Note: the PDK is modified. The flow below ran on IHP SG13G2 with a modified .lib file, in which the cells' delays, pin capacitances and power were randomly rescaled. The results are therefore not those of the original IHP SG13G2. The other PDK files (.lef, .gds, wire RC) are unchanged.

<file path="src/rtl/pipe_out_credit_fifo.sv">
// pipe_out_credit_fifo
// Credit-gated output FIFO placed behind a valid-only pipeline that cannot be
// back-pressured. A launch into the pipeline is allowed only while a credit is
// free. One credit covers one word, either still in flight in the pipeline or
// already held in the FIFO, so every result the pipeline returns has a slot.
// The credit comes back when the consumer pops that word.
//
// Ports:
//   clk, rst        clock; asynchronous active-high reset
//   issue_valid/_ready  upstream launch handshake (ready = credit available)
//   in_data/in_valid    pipeline result, always accepted when there is room
//   out_data/_valid/_ready  registered FIFO head to the consumer
//   occupancy       number of words stored in the FIFO
//   overflow_err    sticky flag: a pipeline result arrived with no room
module pipe_out_credit_fifo #(
  parameter int DATA_WIDTH = 32,
  parameter int DEPTH      = 4
) (
  input  logic                         clk,
  input  logic                         rst,
  input  logic                         issue_valid,
  output logic                         issue_ready,
  input  logic [DATA_WIDTH-1:0]        in_data,
  input  logic                         in_valid,
  output logic [DATA_WIDTH-1:0]        out_data,
  output logic                         out_valid,
  input  logic                         out_ready,
  output logic [$clog2(DEPTH+1)-1:0]   occupancy,
  output logic                         overflow_err
);

  localparam int CNT_W = $clog2(DEPTH + 1);
  localparam int PTR_W = (DEPTH > 1) ? $clog2(DEPTH) : 1;
  localparam logic [CNT_W-1:0] FULL_CNT = CNT_W'(DEPTH);
  localparam logic [PTR_W-1:0] LAST_PTR = PTR_W'(DEPTH - 1);

  logic [CNT_W-1:0]      credits;
  logic [CNT_W-1:0]      occ;
  logic [PTR_W-1:0]      wr_ptr;
  logic [PTR_W-1:0]      rd_ptr;
  logic [DATA_WIDTH-1:0] mem [DEPTH];

  logic issue_fire;
  logic out_fire;
  logic full;
  logic wr_en;
  logic drop;

  assign issue_ready = (credits != '0);
  assign issue_fire  = issue_valid & issue_ready;
  assign out_valid   = (occ != '0);
  assign out_fire    = out_valid & out_ready;
  assign full        = (occ == FULL_CNT);
  // A full FIFO still takes a word when the head leaves in the same cycle.
  assign wr_en       = in_valid & (~full | out_fire);
  assign drop        = in_valid & full & ~out_fire;
  assign out_data    = mem[rd_ptr];
  assign occupancy   = occ;

  always_ff @(posedge clk or posedge rst) begin
    if (rst) begin
      credits <= FULL_CNT;
    end else begin
      case ({issue_fire, out_fire})
        2'b10:   credits <= credits - 1'b1;
        // Saturate: a pop of a word that was never issued (a misbehaving
        // pipeline) must not mint credits beyond DEPTH.
        2'b01:   if (credits != FULL_CNT) credits <= credits + 1'b1;
        default: credits <= credits;
      endcase
    end
  end

  always_ff @(posedge clk or posedge rst) begin
    if (rst) begin
      occ <= '0;
    end else begin
      case ({wr_en, out_fire})
        2'b10:   occ <= occ + 1'b1;
        2'b01:   occ <= occ - 1'b1;
        default: occ <= occ;
      endcase
    end
  end

  // Pointers wrap explicitly so DEPTH need not be a power of two.
  always_ff @(posedge clk or posedge rst) begin
    if (rst) begin
      wr_ptr <= '0;
      rd_ptr <= '0;
    end else begin
      if (wr_en)    wr_ptr <= (wr_ptr == LAST_PTR) ? '0 : wr_ptr + 1'b1;
      if (out_fire) rd_ptr <= (rd_ptr == LAST_PTR) ? '0 : rd_ptr + 1'b1;
    end
  end

  always_ff @(posedge clk or posedge rst) begin
    if (rst) begin
      for (int i = 0; i < DEPTH; i++) mem[i] <= '0;
    end else if (wr_en) begin
      mem[wr_ptr] <= in_data;
    end
  end

  always_ff @(posedge clk or posedge rst) begin
    if (rst)       overflow_err <= 1'b0;
    else if (drop) overflow_err <= 1'b1;
  end

endmodule
</file>
<file path="config.mk">
export PLATFORM = ihp-sg13g2
export DESIGN_NAME = pipe_out_credit_fifo
export DESIGN_NICKNAME = d
export VERILOG_FILES = /design/src/rtl/pipe_out_credit_fifo.sv
export SDC_FILE = /design/constraint.sdc
export NUM_CORES = 1
export LEC_CHECK = 0
export ABC_AREA = 1
export BUFFER_PORTS_ARGS = -buffer_cell sg13g2_buf_2
export CAP_MARGIN = 10
export CORE_MARGIN = 20
export CORE_UTILIZATION = 25
export CTS_CLUSTER_SIZE = 6
export DETAILED_ROUTE_END_ITERATION = 7
export LIB_FILES = /design/modified/sg13g2_stdcell_typ_1p20V_25C.lib
export PLACE_DENSITY = 0.47
export SLEW_MARGIN = 25
export SYNTH_ARGS = -nofsm -noshare
export SYNTH_HDL_FRONTEND = slang
export SYNTH_SLANG_ARGS = --single-unit
</file>
<file path="constraint.sdc">
create_clock -name clk -period 2.1 [get_ports clk]
set_input_delay 0.105 -clock clk [delete_from_list [all_inputs] [get_ports clk]]
set_output_delay 0.105 -clock clk [all_outputs]
set_load 0.005 [all_outputs]
</file>
<file path="ihp-sg13g2_excerpts/config.mk">
# Excerpt of ihp-sg13g2/config.mk
# A value set with ?= is a default, which the design's own settings replace.
export DONT_USE_CELLS += \
sg13g2_lgcp_1 \
sg13g2_sighold \
sg13g2_slgcp_1 \
sg13g2_dfrbp_2
export CORE_MARGIN ?= 17.5
export PLACE_DENSITY ?= 0.65
export MIN_ROUTING_LAYER    ?= Metal2
export MAX_ROUTING_LAYER    ?= Metal5
</file>
<file path="ihp-sg13g2_excerpts/tech.lef">
# Excerpt of ihp-sg13g2/lef/sg13g2_tech.lef
LAYER Metal1
  TYPE ROUTING ;
  DIRECTION HORIZONTAL ;
  PITCH 0.42 ;
  WIDTH 0.16 ;
END Metal1
LAYER Metal2
  TYPE ROUTING ;
  DIRECTION VERTICAL ;
  PITCH 0.48 ;
  WIDTH 0.20 ;
END Metal2
LAYER Metal3
  TYPE ROUTING ;
  DIRECTION HORIZONTAL ;
  PITCH 0.42 ;
  WIDTH 0.20 ;
END Metal3
LAYER Metal4
  TYPE ROUTING ;
  DIRECTION VERTICAL ;
  PITCH 0.48 ;
  WIDTH 0.20 ;
END Metal4
LAYER Metal5
  TYPE ROUTING ;
  DIRECTION HORIZONTAL ;
  PITCH 0.42 ;
  WIDTH 0.20 ;
END Metal5
# Excerpt of ihp-sg13g2/lef/sg13g2_stdcell.lef
SITE CoreSite
  CLASS CORE ;
  SIZE 0.48 BY 3.78 ;
END CoreSite
</file>
<file path="ihp-sg13g2_excerpts/setRC.tcl">
# Excerpt of ihp-sg13g2/setRC.tcl
# kohm/um and pF/um, for estimates until the routed wires are extracted.
set_layer_rc -layer Metal2 -resistance 2.53519E-03 -capacitance 1.69121E-04
set_layer_rc -layer Metal3 -resistance 1.54329E-03 -capacitance 1.82832E-04
set_layer_rc -layer Metal4 -resistance 6.31424E-04 -capacitance 1.66454E-04
set_layer_rc -layer Metal5 -resistance 6.84051E-04 -capacitance 8.57431E-05
set_wire_rc -signal -resistance 2.07259E-03 -capacitance 1.73072E-04
set_wire_rc -clock -resistance 2.48603E-03 -capacitance 1.44812E-04
</file>
<file path="ihp-sg13g2_excerpts/modified/cells.lib">
/* modified .lib: these are not the original PDK's values */
/* Excerpt of the modified library that the flow read. It holds, for a selection of cell families,
   the type with the most total area after synthesis (run 1). It also covers part of the worst setup
   path after synthesis (run 1). Some of that path's arcs have their delay table, with only the
   index points near the path's slews and loads. Where several tables fit an arc's edges, the
   slowest sets its delay; tables that set no delay on this path are left out. The other tables are
   samples, cut to their first index points. Everything else is left out. */
/* /design/modified/sg13g2_stdcell_typ_1p20V_25C.lib (modified) */
library (sg13g2_stdcell_typ_1p20V_25C) {
  delay_model : table_lookup;
  capacitive_load_unit (1,pf);
  leakage_power_unit : "1pW";
  time_unit : "1ns";
  voltage_unit : "1V";
  nom_voltage : 1.2;
  power_lut_template (POWER_7x7ds1) {
    variable_1 : input_transition_time;
    variable_2 : total_output_net_capacitance;
  }
  lu_table_template (TIMING_DELAY_7x7ds1) {
    variable_1 : input_net_transition;
    variable_2 : total_output_net_capacitance;
  }
  power_lut_template (passive_POWER_7x1ds1) {
    variable_1 : input_transition_time;
  }
  cell (sg13g2_a21oi_1) {
    area : 9.072;
    cell_leakage_power : 226.664;
    pin (Y) {
      direction : "output";
      function : "!((A1*A2)+B1)";
      timing () {
        related_pin : "A1";
        timing_sense : negative_unate;
        timing_type : combinational;
        cell_rise (TIMING_DELAY_7x7ds1) {
          index_1 ("0.0186, 0.0966");
          index_2 ("0.001, 0.0234, 0.039");
          values ( \
            "0.0534776, 0.203721, 0.306359", \
            "0.0828185, 0.240725, 0.343846" \
          );
        }
      }
    }
    pin (A1) {
      direction : "input";
      capacitance : 0.00337559;
    }
    pin (A2) {
      direction : "input";
      capacitance : 0.00341543;
    }
    pin (B1) {
      direction : "input";
      capacitance : 0.00322368;
    }
  }
  cell (sg13g2_buf_4) {
    area : 14.5152;
    pin (X) {
      direction : "output";
      function : "A";
      timing () {
        related_pin : "A";
        timing_sense : positive_unate;
        timing_type : combinational;
        cell_rise (TIMING_DELAY_7x7ds1) {
          index_1 ("0.0186, 0.0966, 0.174");
          index_2 ("0.001, 0.0936");
          values ( \
            "0.0637764, 0.131825", \
            "0.101306, 0.170419", \
            "0.127862, 0.199201" \
          );
        }
      }
    }
    pin (A) {
      direction : "input";
      capacitance : 0.00348002;
    }
  }
  cell (sg13g2_buf_8) {
    area : 23.5872;
    cell_leakage_power : 1149.87;
    pin (X) {
      direction : "output";
      function : "A";
    }
    pin (A) {
      direction : "input";
      capacitance : 0.00805183;
    }
  }
  cell (sg13g2_dfrbpq_1) {
    area : 48.9888;
    cell_leakage_power : 944.455;
    pin (Q) {
      direction : "output";
      function : "IQ";
      timing () {
        related_pin : "CLK";
        timing_sense : non_unate;
        timing_type : rising_edge;
        cell_fall (TIMING_DELAY_7x7ds1) {
          index_1 ("0.0186, 0.0966, 0.174");
          index_2 ("0.001, 0.0234");
          values ( \
            "0.177428, 0.240486", \
            "0.220678, 0.283881", \
            "0.249754, 0.312923" \
          );
        }
      }
    }
    pin (CLK) {
      direction : "input";
      capacitance : 0.0026035;
      internal_power () {
        rise_power (passive_POWER_7x1ds1) {
          index_1 ("0.0186, 0.0966");
          values ( \
            "0.00894791, 0.00863501" \
          );
        }
      }
    }
    pin (D) {
      direction : "input";
      capacitance : 0.00133444;
    }
    pin (RESET_B) {
      direction : "input";
      capacitance : 0.00478146;
    }
    ff (IQ,IQN) {
      clear : "RESET_B'";
      clocked_on : "CLK";
      next_state : "D";
    }
  }
  cell (sg13g2_inv_1) {
    area : 5.4432;
    cell_leakage_power : 97.655;
    pin (Y) {
      direction : "output";
      function : "!(A)";
    }
    pin (A) {
      direction : "input";
      capacitance : 0.00309685;
    }
  }
  cell (sg13g2_inv_4) {
    area : 10.8864;
    pin (Y) {
      direction : "output";
      function : "!(A)";
      timing () {
        related_pin : "A";
        timing_sense : negative_unate;
        timing_type : combinational;
        cell_rise (TIMING_DELAY_7x7ds1) {
          index_1 ("0.0186, 0.0966");
          index_2 ("0.001, 0.0936");
          values ( \
            "0.0142035, 0.0717482", \
            "0.0264061, 0.1078" \
          );
        }
      }
    }
    pin (A) {
      direction : "input";
      capacitance : 0.0121188;
    }
  }
  cell (sg13g2_nand2_1) {
    area : 7.2576;
    cell_leakage_power : 114.556;
    pin (Y) {
      direction : "output";
      function : "!(A*B)";
      internal_power () {
        related_pin : "B";
        rise_power (POWER_7x7ds1) {
          index_1 ("0.0186, 0.0966, 0.174");
          index_2 ("0.001, 0.0234, 0.039");
          values ( \
            "0.00147698, 0.00158869, 0.00157", \
            "0.00136147, 0.00148561, 0.00148955", \
            "0.00144956, 0.00143892, 0.00146702" \
          );
        }
      }
    }
    pin (A) {
      direction : "input";
      capacitance : 0.00285707;
    }
    pin (B) {
      direction : "input";
      capacitance : 0.00294834;
    }
  }
  cell (sg13g2_nand2_2) {
    area : 10.8864;
    pin (Y) {
      direction : "output";
      function : "!(A*B)";
      timing () {
        related_pin : "A";
        timing_sense : negative_unate;
        timing_type : combinational;
        cell_fall (TIMING_DELAY_7x7ds1) {
          index_1 ("0.0186, 0.0966, 0.174");
          index_2 ("0.001, 0.0468");
          values ( \
            "0.0294245, 0.136196", \
            "0.0515841, 0.180078", \
            "0.064087, 0.218194" \
          );
        }
      }
    }
    pin (A) {
      direction : "input";
      capacitance : 0.0055357;
    }
    pin (B) {
      direction : "input";
      capacitance : 0.005656;
    }
  }
  cell (sg13g2_nor2_1) {
    area : 7.2576;
    cell_leakage_power : 163.359;
    pin (Y) {
      direction : "output";
      function : "!(A+B)";
      timing () {
        related_pin : "A";
        timing_sense : negative_unate;
        timing_type : combinational;
        cell_rise (TIMING_DELAY_7x7ds1) {
          index_1 ("0.0186, 0.0966, 0.174");
          index_2 ("0.001, 0.0234, 0.039");
          values ( \
            "0.0591465, 0.243813, 0.370401", \
            "0.0925109, 0.287696, 0.414711", \
            "0.11064, 0.325986, 0.454621" \
          );
        }
      }
    }
    pin (A) {
      direction : "input";
      capacitance : 0.00291905;
    }
    pin (B) {
      direction : "input";
      capacitance : 0.0028023;
    }
  }
  cell (sg13g2_o21ai_1) {
    area : 9.072;
    cell_leakage_power : 146.902;
    pin (Y) {
      direction : "output";
      function : "!((A1+A2)*B1)";
      timing () {
        related_pin : "B1";
        timing_sense : negative_unate;
        timing_type : combinational;
        when : "(!A1 * A2)";
        cell_rise (TIMING_DELAY_7x7ds1) {
          index_1 ("0.0186, 0.0966");
          index_2 ("0.001, 0.0234, 0.039");
          values ( \
            "0.0228038, 0.0903608, 0.135851", \
            "0.043493, 0.128113, 0.174592" \
          );
        }
      }
      internal_power () {
        related_pin : "B1";
        rise_power (POWER_7x7ds1) {
          index_1 ("0.0186, 0.0966, 0.174");
          index_2 ("0.001, 0.0234");
          values ( \
            "0.00124282, 0.0016197", \
            "0.00113027, 0.00144649", \
            "0.00123908, 0.00134034" \
          );
        }
      }
    }
    pin (A1) {
      direction : "input";
      capacitance : 0.00316926;
    }
    pin (A2) {
      direction : "input";
      capacitance : 0.00314016;
    }
    pin (B1) {
      direction : "input";
      capacitance : 0.00301705;
    }
  }
  cell (sg13g2_xnor2_1) {
    area : 14.5152;
    cell_leakage_power : 183.081;
    pin (Y) {
      direction : "output";
      function : "!(A^B)";
      timing () {
        related_pin : "A";
        timing_sense : non_unate;
        timing_type : combinational;
        cell_rise (TIMING_DELAY_7x7ds1) {
          index_1 ("0.0186, 0.0966");
          index_2 ("0.001, 0.0234, 0.039");
          values ( \
            "0.0685391, 0.234883, 0.348197", \
            "0.103242, 0.275415, 0.389188" \
          );
        }
      }
    }
    pin (A) {
      direction : "input";
      capacitance : 0.00466609;
    }
    pin (B) {
      direction : "input";
      capacitance : 0.0042233;
    }
  }
}
</file>
# results with the modified .lib
# --- After elaboration in Yosys (flattened, before gate mapping) ---
# Cells that the tools add are included.
word_totals:
  ff_bits: 139
  output_inout_bits: 38
  wordCells: 54
classes:
  muxes: 11
  addsub: 6
  n_eq_ne: 9
  order_cmp: 3
  n_bitwise: 10
  reduce_logical: 6
ops:
  columns: ["op", "count"]
  rows:
  - ["$bwmux W128", 1]
  - ["$mux W32", 3]
  - ["$bmux W32 S2", 1]
  - ["$demux W32 S2", 1]
  - ["$pmux W3 S2", 2]
  - ["$eq A2 B2 Y1 const B", 4]
  - ["$add A3 B1 Y3 const B", 2]
  - ["$ge A3 B3 Y1 const B", 2]
  - ["$not A2 Y3", 2]
  - ["$reduce_bool A3 Y1", 2]
  - ["$sub A3 B1 Y3 const B", 2]
  - ["$and A1 B1 Y1", 5]
  - ["$add A2 B1 Y2 const B", 2]
  - ["$eq A2 B1 Y1 const B", 2]
  - ["$mux W2", 2]
  - ["$reduce_bool A2 Y1", 2]
  - ["$eq A3 B3 Y1 const B", 1]
  - ["$lt A3 B1 Y1 const B", 1]
  - ["$mux W3", 1]
  - ["$ne A3 B3 Y1 const B", 1]
  - ["$ne A2 B2 Y1 const B", 1]
  - ["$not A1 Y1", 2]
  - ["$reduce_and A2 Y1", 1]
  - ["$logic_and A1 B1 Y1", 1]
  - ["$or A1 B1 Y1", 1]

# --- Logic depth before layout (Yosys ltp) ---
# Gate-level depths: netlist (run 1).
logic_depth:
  word_depth: 6
  mapped_depth: 12
  ltp_nobuf: 11

# --- Worst setup path after synthesis (run 1) ---
# Ideal clock, no wire load.
synth_timing:
  path_kind: "register to register"
  from: "register occ[1] (netlist: occupancy[1])"
  to: "register mem[39] in the netlist's numbering"
  period_less_slack_ns: 1.030
  n_path_buf: 3
  arrival_time_ns: 0.888
  path_stages_with_launch: 13
  path_slack_ns: 1.070
  setup_time_ns: 0.142
  cell_sequence: "dfrbpq_1 inv_4 nand2_2 inv_2 nand3_1 nand2_2 inv_4 nand3_1 buf_4 buf_16 buf_16 nand2_2 o21ai_1"
synth_via:
  elab_chain_len: 4
  elab_cells_between_ends: 6
  cone_classes: "eq/ne: 1; bitwise: 4; reduce/logical: 1"
synth_rtl:
  columns: ["item", "line_no", "text"]
  rows:
  - ["start, declared", "38", "logic [CNT_W-1:0] occ;"]
  - ["start signal, assigned", "79", "2'b10: occ <= occ + 1'b1;"]
  - ["start signal, assigned", "80", "2'b01: occ <= occ - 1'b1;"]
  - ["$reduce_bool A3 Y1 / $eq A3 B3 Y1 (equally long branches)", "51, 53", null]
  - ["$and A1 B1 Y1 / $not A1 Y1 (equally long branches)", "52, 55", null]
  - ["$or A1 B1 Y1 *", "55", "assign wr_en = in_valid & (~full | out_fire);"]
  - ["$and A1 B1 Y1 *", "55", null]
  - ["end signal, assigned by index", "101", "mem[wr_ptr] <= in_data;"]
  - ["end, declared", "41", "logic [DATA_WIDTH-1:0] mem [DEPTH];"]
# Mark *: on every way between the ends. The rest lies on a longest branch, timed or not.
# A chain may end at the register's enable or synchronous reset.

# --- Worst setup path after layout (run 1) ---
layout_timing:
  from: "register rd_ptr[0]"
  to: "output port out_data[8]"
layout_via:
  elab_chain_len: 4
layout_rtl:
  columns: ["item", "line_no", "text"]
  rows:
  - ["start, declared", "40", "logic [PTR_W-1:0] rd_ptr;"]
  - ["start signal, assigned", "93", "if (out_fire) rd_ptr <= (rd_ptr == LAST_PTR) ? '0 : rd_ptr + 1'b1;"]
  - ["$not A2 Y3 (implied by the code)", "57", "assign out_data = mem[rd_ptr];"]
  - ["$bmux W32 S2", "57", null]
  - ["$mux W32 (implied by the code) (2 in series)", "57", null]
  - ["end, declared", "25", "output logic [DATA_WIDTH-1:0] out_data,"]
# No other way between the ends. The select of a mux whose other input is x is not followed.

# --- Use of the excerpt's cells after synthesis (run 1) ---
synth_cells_by_type:
  columns: ["lib_cell", "count", "total_area_um2"]
  rows:
  - ["dfrbpq_1", 139, 6809.4]
  - ["o21ai_1", 262, 2376.9]
  - ["nand2_1", 112, 812.9]
  - ["nand2_2", 44, 479.0]
  - ["inv_1", 81, 440.9]
  - ["buf_8", 18, 424.6]
  - ["nor2_1", 32, 232.2]
  - ["buf_4", 6, 87.1]
  - ["xnor2_1", 6, 87.1]
  - ["inv_4", 2, 21.8]
  - ["a21oi_1", 1, 9.1]
  - ["types not in the excerpt (5)", 42, 557.0]
  - ["total", 745, 12337.9]

# --- Worst setup path after synthesis (run 1), arc by arc ---
# Ideal clock, no wire load.
synth_launch:
  path_kind: "register to register"
  launch_clk_at_ns: 0.0000
synth_arcs:
  columns: ["lib_cell", "pins", "edge_in_out", "input_transition_ns", "load_cap_pF", "cell_delay_ns", "out_arrival_ns"]
  rows:
  - ["dfrbpq_1", "CLK -> Q", "rise -> fall", 0.0000, 0.0197, 0.2198, 0.2198]
  - ["inv_4", "A -> Y", "fall -> rise", 0.0784, 0.0094, 0.0304, 0.2502]
  - ["nand2_2", "B -> Y", "rise -> fall", 0.0238, 0.0146, 0.0690, 0.3192]
  - ["inv_2", "A -> Y", "fall -> rise", 0.0601, 0.0058, 0.0295, 0.3487]
  - ["nand3_1", "A -> Y", "rise -> fall", 0.0231, 0.0084, 0.0961, 0.4448]
  - ["nand2_2", "A -> Y", "fall -> rise", 0.1047, 0.0195, 0.0821, 0.5269]
  - ["inv_4", "A -> Y", "rise -> fall", 0.0676, 0.0169, 0.0331, 0.5600]
  - ["nand3_1", "A -> Y", "fall -> rise", 0.0232, 0.0036, 0.0367, 0.5967]
  - ["buf_4", "A -> X", "rise -> rise", 0.0433, 0.0245, 0.0930, 0.6897]
  - ["buf_16", "A -> X", "rise -> rise", 0.0381, 0.0716, 0.0715, 0.7611]
  - ["buf_16", "A -> X", "rise -> rise", 0.0292, 0.0563, 0.0648, 0.8260]
  - ["nand2_2", "A -> Y", "rise -> fall", 0.0255, 0.0029, 0.0360, 0.8620]
  - ["o21ai_1", "B1 -> Y", "fall -> rise", 0.0269, 0.0013, 0.0260, 0.8880]
synth_capture:
  arrival_time_ns: 0.8880
  required_ns: 1.9576
  path_slack_ns: 1.0697

# results with the modified .lib
==> results.md, run 1 <==
- At the end of routability-driven placement, the weighted congestion stood at 0.4958.
- The synthesized design contains 139 register bits.
- The critical path data arrival time is 1520 ps.
- After detailed routing, the number of remaining DRC violations is 0.
- Tracing the worst setup path back leads to its startpoint at rd_ptr[0]$_DFFE_PP0P_.
- The post-DP HPWL is 19510 um.
- The deepest clock path buffer count is 3.
- The aggregate routed wire length is 25600 um.
- For this run, global-route usage on Metal4 was measured as 0%.
- Across all register-to-register paths, the minimum setup slack is 560 ps.
- The total track usage is 4.996%.
- The via count of the first global-routing pass is 5897.
- The net count of the finished layout is 974.
- The number of antenna diodes in the final layout is 0.
- The first global-routing pass estimated 39450 um of wire.
- The worst register-to-register path ends at mem[125]$_DFFE_PP0P_.
- The die is 262.2 um tall.
- The ratio of cells with drive above 1 in the final layout is 20.61%.
- The number of antenna violations at the first check in global routing is 0.
- The ratio of routed vias to standard cells is 5.854.
- Setup repair after global routing left no endpoint under its margin.
- The clock period minus worst slack is 1624 ps.
- Cells fill 30.27% of the core in the end.
- The level count of the clock H-tree is 5.
- Summed over all layers, the global routing overflow is 0.
- The top fanout value on the critical path is 7.
- The setup path with the least slack is of type flop to output pin.
- The growth of design area from synthesis to finish is 19.26%.
- The core footprint is 0.04862 sq mm.
- The Metal2 capacity usage during global routing is 11.92%.
- The slew at the pin with the worst max-slew slack is 446.8 ps.
- For this run, the detailed router's first-pass iteration total came to 4.
- The floorplan has 58 rows.
- The design draws 11.26 mW.
- After detailed routing, the average wire length per cell comes to 27.06 um.
- Counting every instance in the synthesized netlist gives 745.
- The worst reg2reg path startpoint is occupancy[1]$_DFFE_PP0P_.
- The count of buffers inserted at the top-level ports is 74.
- For this run, the register share of the synthesized area comes to 55.19%.
- Global routing used 8.414% of the available Metal3 tracks.
- The synthesized area is 0.01234 sq mm.
- Synthesis instantiated 16 different standard cells from the library.
- The sum of negative setup slack is 0 ps.
- The run finished, with violations left.
- Clock tree synthesis found a total of 139 sinks.
- Setup violations remaining at the end of the flow were counted as 0.
- The detailed router's first-iteration violation count is 186.
- Including well taps, the total number of placed cells is 868.
- The most critical setup path has its endpoint at out_data[8].
- The average instance area after synthesis is 16.56 sq um.
- The number of cells on the worst reg-to-reg path is 11.
- The I/O pin count is 75.
- The relative slew slack is 82.18%.
- The via count is 5538.
- The final count of hold timing violations is 0.
- The die covers 0.06872 sq mm.
- The clock-pin slew on the worst setup and hold paths is 20 ps.
- The post-synthesis net count is 782.
- The width of the chip is 262.2 um.
- The most heavily used metal layer in global routing is Metal2.
- The count of cells in the finished layout, fillers not included, comes to 946.
- After layout, the worst setup slack is 476.0 ps.
- The checks that failed: fanout limit.
- The total count of max-transition violations in the final report is 0.
- The timing-limited maximum frequency is 615.7 MHz.
- The largest net degree at the start of global routing is 17.
- Dividing total power by cell area gives a power density of 765.4 mW/mm^2.
- At the later pin of the worst-skew pair, clock insertion delay measures 310 ps.
- The number of setup buffers added after CTS is 0.
- Max-cap violations in this run came to 0.
- TritonCTS built the clock tree.
- The leakage power summed over all cells is 3267 nW.
- Clock skew on the completed layout was measured at 3.975 ps.
- The clock buffer count from CTS is 49.
- The post-placement worst setup slack is 526.3 ps.
- The max-fanout violation count is 1.
- The cell at the root of the clock tree is buf_8.
- During tapcell insertion the tool placed 0 well taps.
- Once the floorplan was initialized, standard cells occupied 25.38% of the core.
- The maximum ir drop on the vdd rail is 10.60 mV.
- The fraction of the cycle the final worst path needs is 77.34%.
- For this run, the number of Yosys warnings is 1.
- The category of the worst setup path launch point is a flop.
- The worst path required time is 2000 ps.
- The worst setup path is captured at an output pin.
- The worst hold path class is input port to flop.
- The detail route stage leaves a number of antenna-violating nets equal to 0.
layout make-up:
class | count | area (sq um)
timing repair buffer | 193 | 1718
multi-input combinational | 468 | 4097
inverter | 86 | 486.3
clock buffer | 60 | 1604
fill | 3284 | 33900
sequential | 139 | 6809
critical path, cell delays in order, from the launching register on:
cell and delay [ps]:
dfrbpq_1 260, buf_1 160, buf_1 180, buf_1 170
buf_1 150, o21ai_1 70, inv_1 30, o21ai_1 40
o21ai_1 50, buf_2 90
where the power goes:
part | switching, mW | internal, mW | total (mW)
clock | 0.927 | 2.66 | 3.59
sequential | 0.452 | 4.26 | 4.71
combinational | 1.83 | 1.14 | 2.97
total | 3.21 | 8.05 | 11.3
cell usage in the layout, fill, tap and decap left out, types with 18 or more instances in the layout:
cell type	instances
dfrbpq_1	139
nor2_1	32
buf_1	90
dlygate4sd3_1	18
buf_2	96
buf_8	33
o21ai_1	262
inv_1	80
nand2_1	112
nand2_2	44
per-stage QoR:
step | cell area, sq um | hold WS (ps)
final | 14710 | 17.74
after floorplan | 12340 | 218.1
after global placement | 12820 | 301.2
after global routing | 14710 | 3.926
after detailed placement | 12820 | 305.7
after CTS | 14710 | 0.09767
cells by family (layout without fill, tap and decap cells):
kind of cell,Yosys count,in the layout,share of synthesized area (%)
AO/OA/AOI/OAI,263,263,19.34
flip-flops,139,139,55.19
XOR/XNOR,6,6,0.7059
AND/OR/NAND/NOR,199,199,13.16
buffers and inverters,138,339,11.60
cells in the mapped netlist:
cell | instances | area, sq um
buf_1 | 20 | 145.2
nand2_2 | 44 | 479.0
a21oi_1 | 1 | 9.072
buf_16 | 6 | 272.2
buf_4 | 6 | 87.09
nand3_1 | 11 | 99.79
nor2_1 | 32 | 232.2
dfrbpq_1 | 139 | 6809
inv_1 | 81 | 440.9
nand2_1 | 112 | 812.9
xnor2_1 | 6 | 87.09
o21ai_1 | 262 | 2377
inv_4 | 2 | 21.77
buf_2 | 2 | 18.14
inv_2 | 3 | 21.77
buf_8 | 18 | 424.6
flip-flops by register name, indices dropped and copies added, names as in the netlist:
name          cells
credits           3
mem             128
occupancy         3
overflow_err      1
wr_ptr            2
rd_ptr            2
layer usage:
layer	vias to the layer above	routed length, um
Metal3	60	11860
Metal2	2544	13530
Metal1	2932	-
Metal5	-	6
Metal4	2	205
timing repair:
action	in CTS	in global routing
gates resized for setup	0	0
endpoints found under the setup margin	0	0
endpoints found under the hold margin	46	0
hold buffers	18	0
worst min path at each step:
stage | slack, ps | start | endpoint | depth (start not counted)
after floorplan | 220 | in_valid | overflow_err$_DFFE_PP0P_ | 2
after global placement | 300 | overflow_err$_DFFE_PP0P_ | overflow_err$_DFFE_PP0P_ | 2
after detailed placement | 310 | overflow_err$_DFFE_PP0P_ | overflow_err$_DFFE_PP0P_ | 2
after CTS | 0.1 | in_data[27] | mem[123]$_DFFE_PP0P_ | 3
after global routing | 4 | in_data[16] | mem[48]$_DFFE_PP0P_ | 3
final | 20 | in_data[20] | mem[52]$_DFFE_PP0P_ | 3
No activity file was read; power rests on OpenSTA's default activity.
==> inputs of run 2 (changes only) <==
clock period = 1.4 ns   (was 2.1 ns; I/O delays follow)
# results with the modified .lib
==> run 2 against run 1 <==
Compared with the run above: the run still ends with fanout limit unresolved; power increased by 51%; non-clock buffer count increased by 21; highest routed layer is now Metal4; count of clock-buffer cells in the layout unchanged; sequential power increased by 50%; global-route usage decreased by 0.071 points; clock power increased by 50%; via count decreased by 2.0%; clock skew increased by 3.3 ps; critical path depth increased by 2; worst hold slack improved by 35 ps.
==> results.md, run 2 (synthesized netlist as in run 1, its figures left out) <==
- The critical path data arrival time is 1440 ps.
- Across the run, the number of max-cap violations was 0.
- Sequential cells account for 41.5% of the total power.
- The net count of the finished layout is 995.
- The via count of the first global-routing pass is 5869.
- Routability-driven placement finished with a final weighted congestion of 0.4931.
- The internal power of the cells totals 12.27 mW.
- The total count of max-transition violations in the final report came to 0.
- The worst path uses 90.37% of the clock period.
- Dividing total power by cell area gives a power density of 1127 mW/mm^2.
- The count of buffers inserted at the top-level ports is 74.
- Detailed placement ended at an HPWL of 18890 um.
- The total placed instance area is 0.01294 sq mm.
- Summed over all cells, the static leakage comes to 3251 nW.
- Of the total power, the share spent switching nets is 28.08%.
- The detailed router's first-iteration violation count is 142.
- The ratio of routed vias to standard cells is 5.615.
- The total number of placement rows is 58.
- The floorplan step set the die height to 262.2 um.
- After routing, the total negative slack on setup checks comes to 0 ps.
- Combinational logic burns 26.9% of the power.
- The worst path required time is 1570 ps.
- The setup slack after layout is 134.8 ps.
- The die covers 0.06872 sq mm.
- The post-detailed-route wirelength per cell is 26.12 um.
- The critical path in this run is classified as flop to flop.
- The number of antenna violations at the first check in global routing is 0.
- The number of clock sinks seen by CTS is 139.
- The clock period minus worst slack is 1265 ps.
- For this run, design rule violations remaining after detail routing come to 0.
- From synthesis to final layout, the design area changed by 22.69%.
- At the placement stage, the worst setup path has a slack of 96.18 ps.
- Setup violations remaining at the end of the flow were counted as 0.
- Along the worst path, the maximum fanout reaches 8.
- The deepest clock path buffer count is 3.
- The final count of hold timing violations is 0.
- The total track usage is 4.925%.
- Of the total power, the clock network draws 31.6%.
- Wires add up to 25260 um.
- The clock-pin slew on the worst setup and hold paths is 20 ps.
- The total overflow left after global routing is 0.
- The final reports fail on fanout limit.
- Timing would allow up to 790.4 MHz.
- Between clock sinks in the finished design, the worst skew comes to 7.277 ps.
- The I/O pin count is 75.
- The worst-case IR drop observed on VDD is 12.63 mV.
- The number of diodes is 0.
- The flow ran to the end, but the final reports show violations.
- The clock latency on the worst-skew pair is 320 ps.
- In this run the remaining antenna-violating nets after routing total 0.
- The first-pass detailed-route iteration total is 4.
- The slew at the pin with the worst max-slew slack is 280.4 ps.
- The level count of the clock H-tree is 5.
- The relative slew slack is 88.82%.
- In the layout the commonest cells are 262 x o21ai_1, 137 x dfrbpq_1, 112 x nand2_1, 111 x buf_2, 79 x inv_1.
- The CTS tree is built.
- The first global-routing pass estimated 39100 um of wire.
- The clock buffer count from CTS is 49.
- The core footprint is 0.04862 sq mm.
- Setup repair after global routing could not meet its margin everywhere.
- The post-layout instance area is 0.01514 sq mm.
- The routed layout has 5430 vias.
- The max-fanout violation count is 1.
- STA classifies the critical path startpoint as a flop.
- The min-delay analysis places its worst path in the category input port to asynchronous set/reset pin.
- The top register by number of flip-flops is mem.
- The post-layout total power is 17.06 mW.
- The power dissipated by switching net loads is 4.790 mW.
- The commonest non-fill, non-tap cell in the layout is o21ai_1.
- The worst setup path is captured at a flop.
- Post-CTS timing repair inserted 0 buffers for setup.
- Entering global routing, the biggest net connects 17 pins.
- The initial cell density of the core is 25.38%.
- The final core area utilization is 31.14%.
- The width of the chip is 262.2 um.
- The register with the most flip-flops in the layout has 128 of them.
- The cell at the root of the clock tree is buf_8.
- The ratio of cells with drive above 1 in the final layout is 22.96%.
- The design received a total of 0 well taps at floorplan.
[run 2: cell type report]
class	count	area, sq um
clock buffer	60	1604
fill	3244	33480
inverter	86	488.1
multi-input combinational	468	4097
sequential	139	6813
timing repair buffer	214	2136
[run 2: power by group through the flow]
| stage | Combinational [mW] | Sequential, mW | Clock (mW) |
|---|---|---|---|
| 2_1_floorplan | 3.11 | 6.89 | 0 |
| 3_3_place_gp | 4.52 | 7.10 | 0 |
| 3_5_place_dp | 4.58 | 7.10 | 0 |
| 4_1_cts | 4.68 | 7.09 | 5.46 |
| 5_1_grt | 5.31 | 7.23 | 5.65 |
| 6_report | 4.59 | 7.07 | 5.39 |
[run 2: path summary, 6_finish.rpt]
| check | startpoint | endpoint | slack, ps | cells past startpoint |
|---|---|---|---|---|
| max reg2reg | occupancy[1]$_DFFE_PP0P_ | mem[71]$_DFFE_PP0P_ | 130 | 11 |
| min in group clk | out_ready | rd_ptr[0]$_DFFE_PP0P_ | 70 | 3 |
| max | occupancy[1]$_DFFE_PP0P_ | mem[71]$_DFFE_PP0P_ | 130 | 11 |
| max in group asynchronous | rst | mem[45]$_DFFE_PP0P_ | 870 | 4 |
| min reg2reg | mem[111]$_DFFE_PP0P_ | mem[111]$_DFFE_PP0P_ | 320 | 2 |
| min | rst | mem[10]$_DFFE_PP0P_ | 50 | 2 |
[run 2: per-layer routing]
| metal | wire length [um] | vias to the layer above | global-route usage [%] |
|---|---|---|---|
| Metal1 | - | 2975 | - |
| Metal2 | 13400 | 2421 | 11.54 |
| Metal3 | 11710 | 34 | 8.459 |
| Metal4 | 151 | 0 | 0 |
| Metal5 | 0 | - | 0 |
[run 2: timing repair]
item | 4_1_cts | 5_1_grt
endpoints found under the hold margin | 128 | 0
hold buffers | 34 | 0
pin swaps | 0 | 0
resized for setup | 7 | 8
setup endpoints to repair | 24 | 26
[run 2: metrics by stage]
stage / hold slack (ps) / cells
4_1_cts: 51.18 / 967
3_3_place_gp: 271.6 / 871
2_1_floorplan: 183.1 / 745
3_5_place_dp: 266.0 / 873
5_1_grt: 37.69 / 967
6_report: 52.30 / 967
[run 2: critical path, cell delays in order (launching register included)]
cell      delay (ps)
dfrbpq_1         230
inv_4             30
nand2_2           80
inv_2             30
nand3_1          100
nand2_2           90
inv_4             40
nand3_1           50
buf_1            150
buf_1            200
nand2_2           70
o21ai_1           40
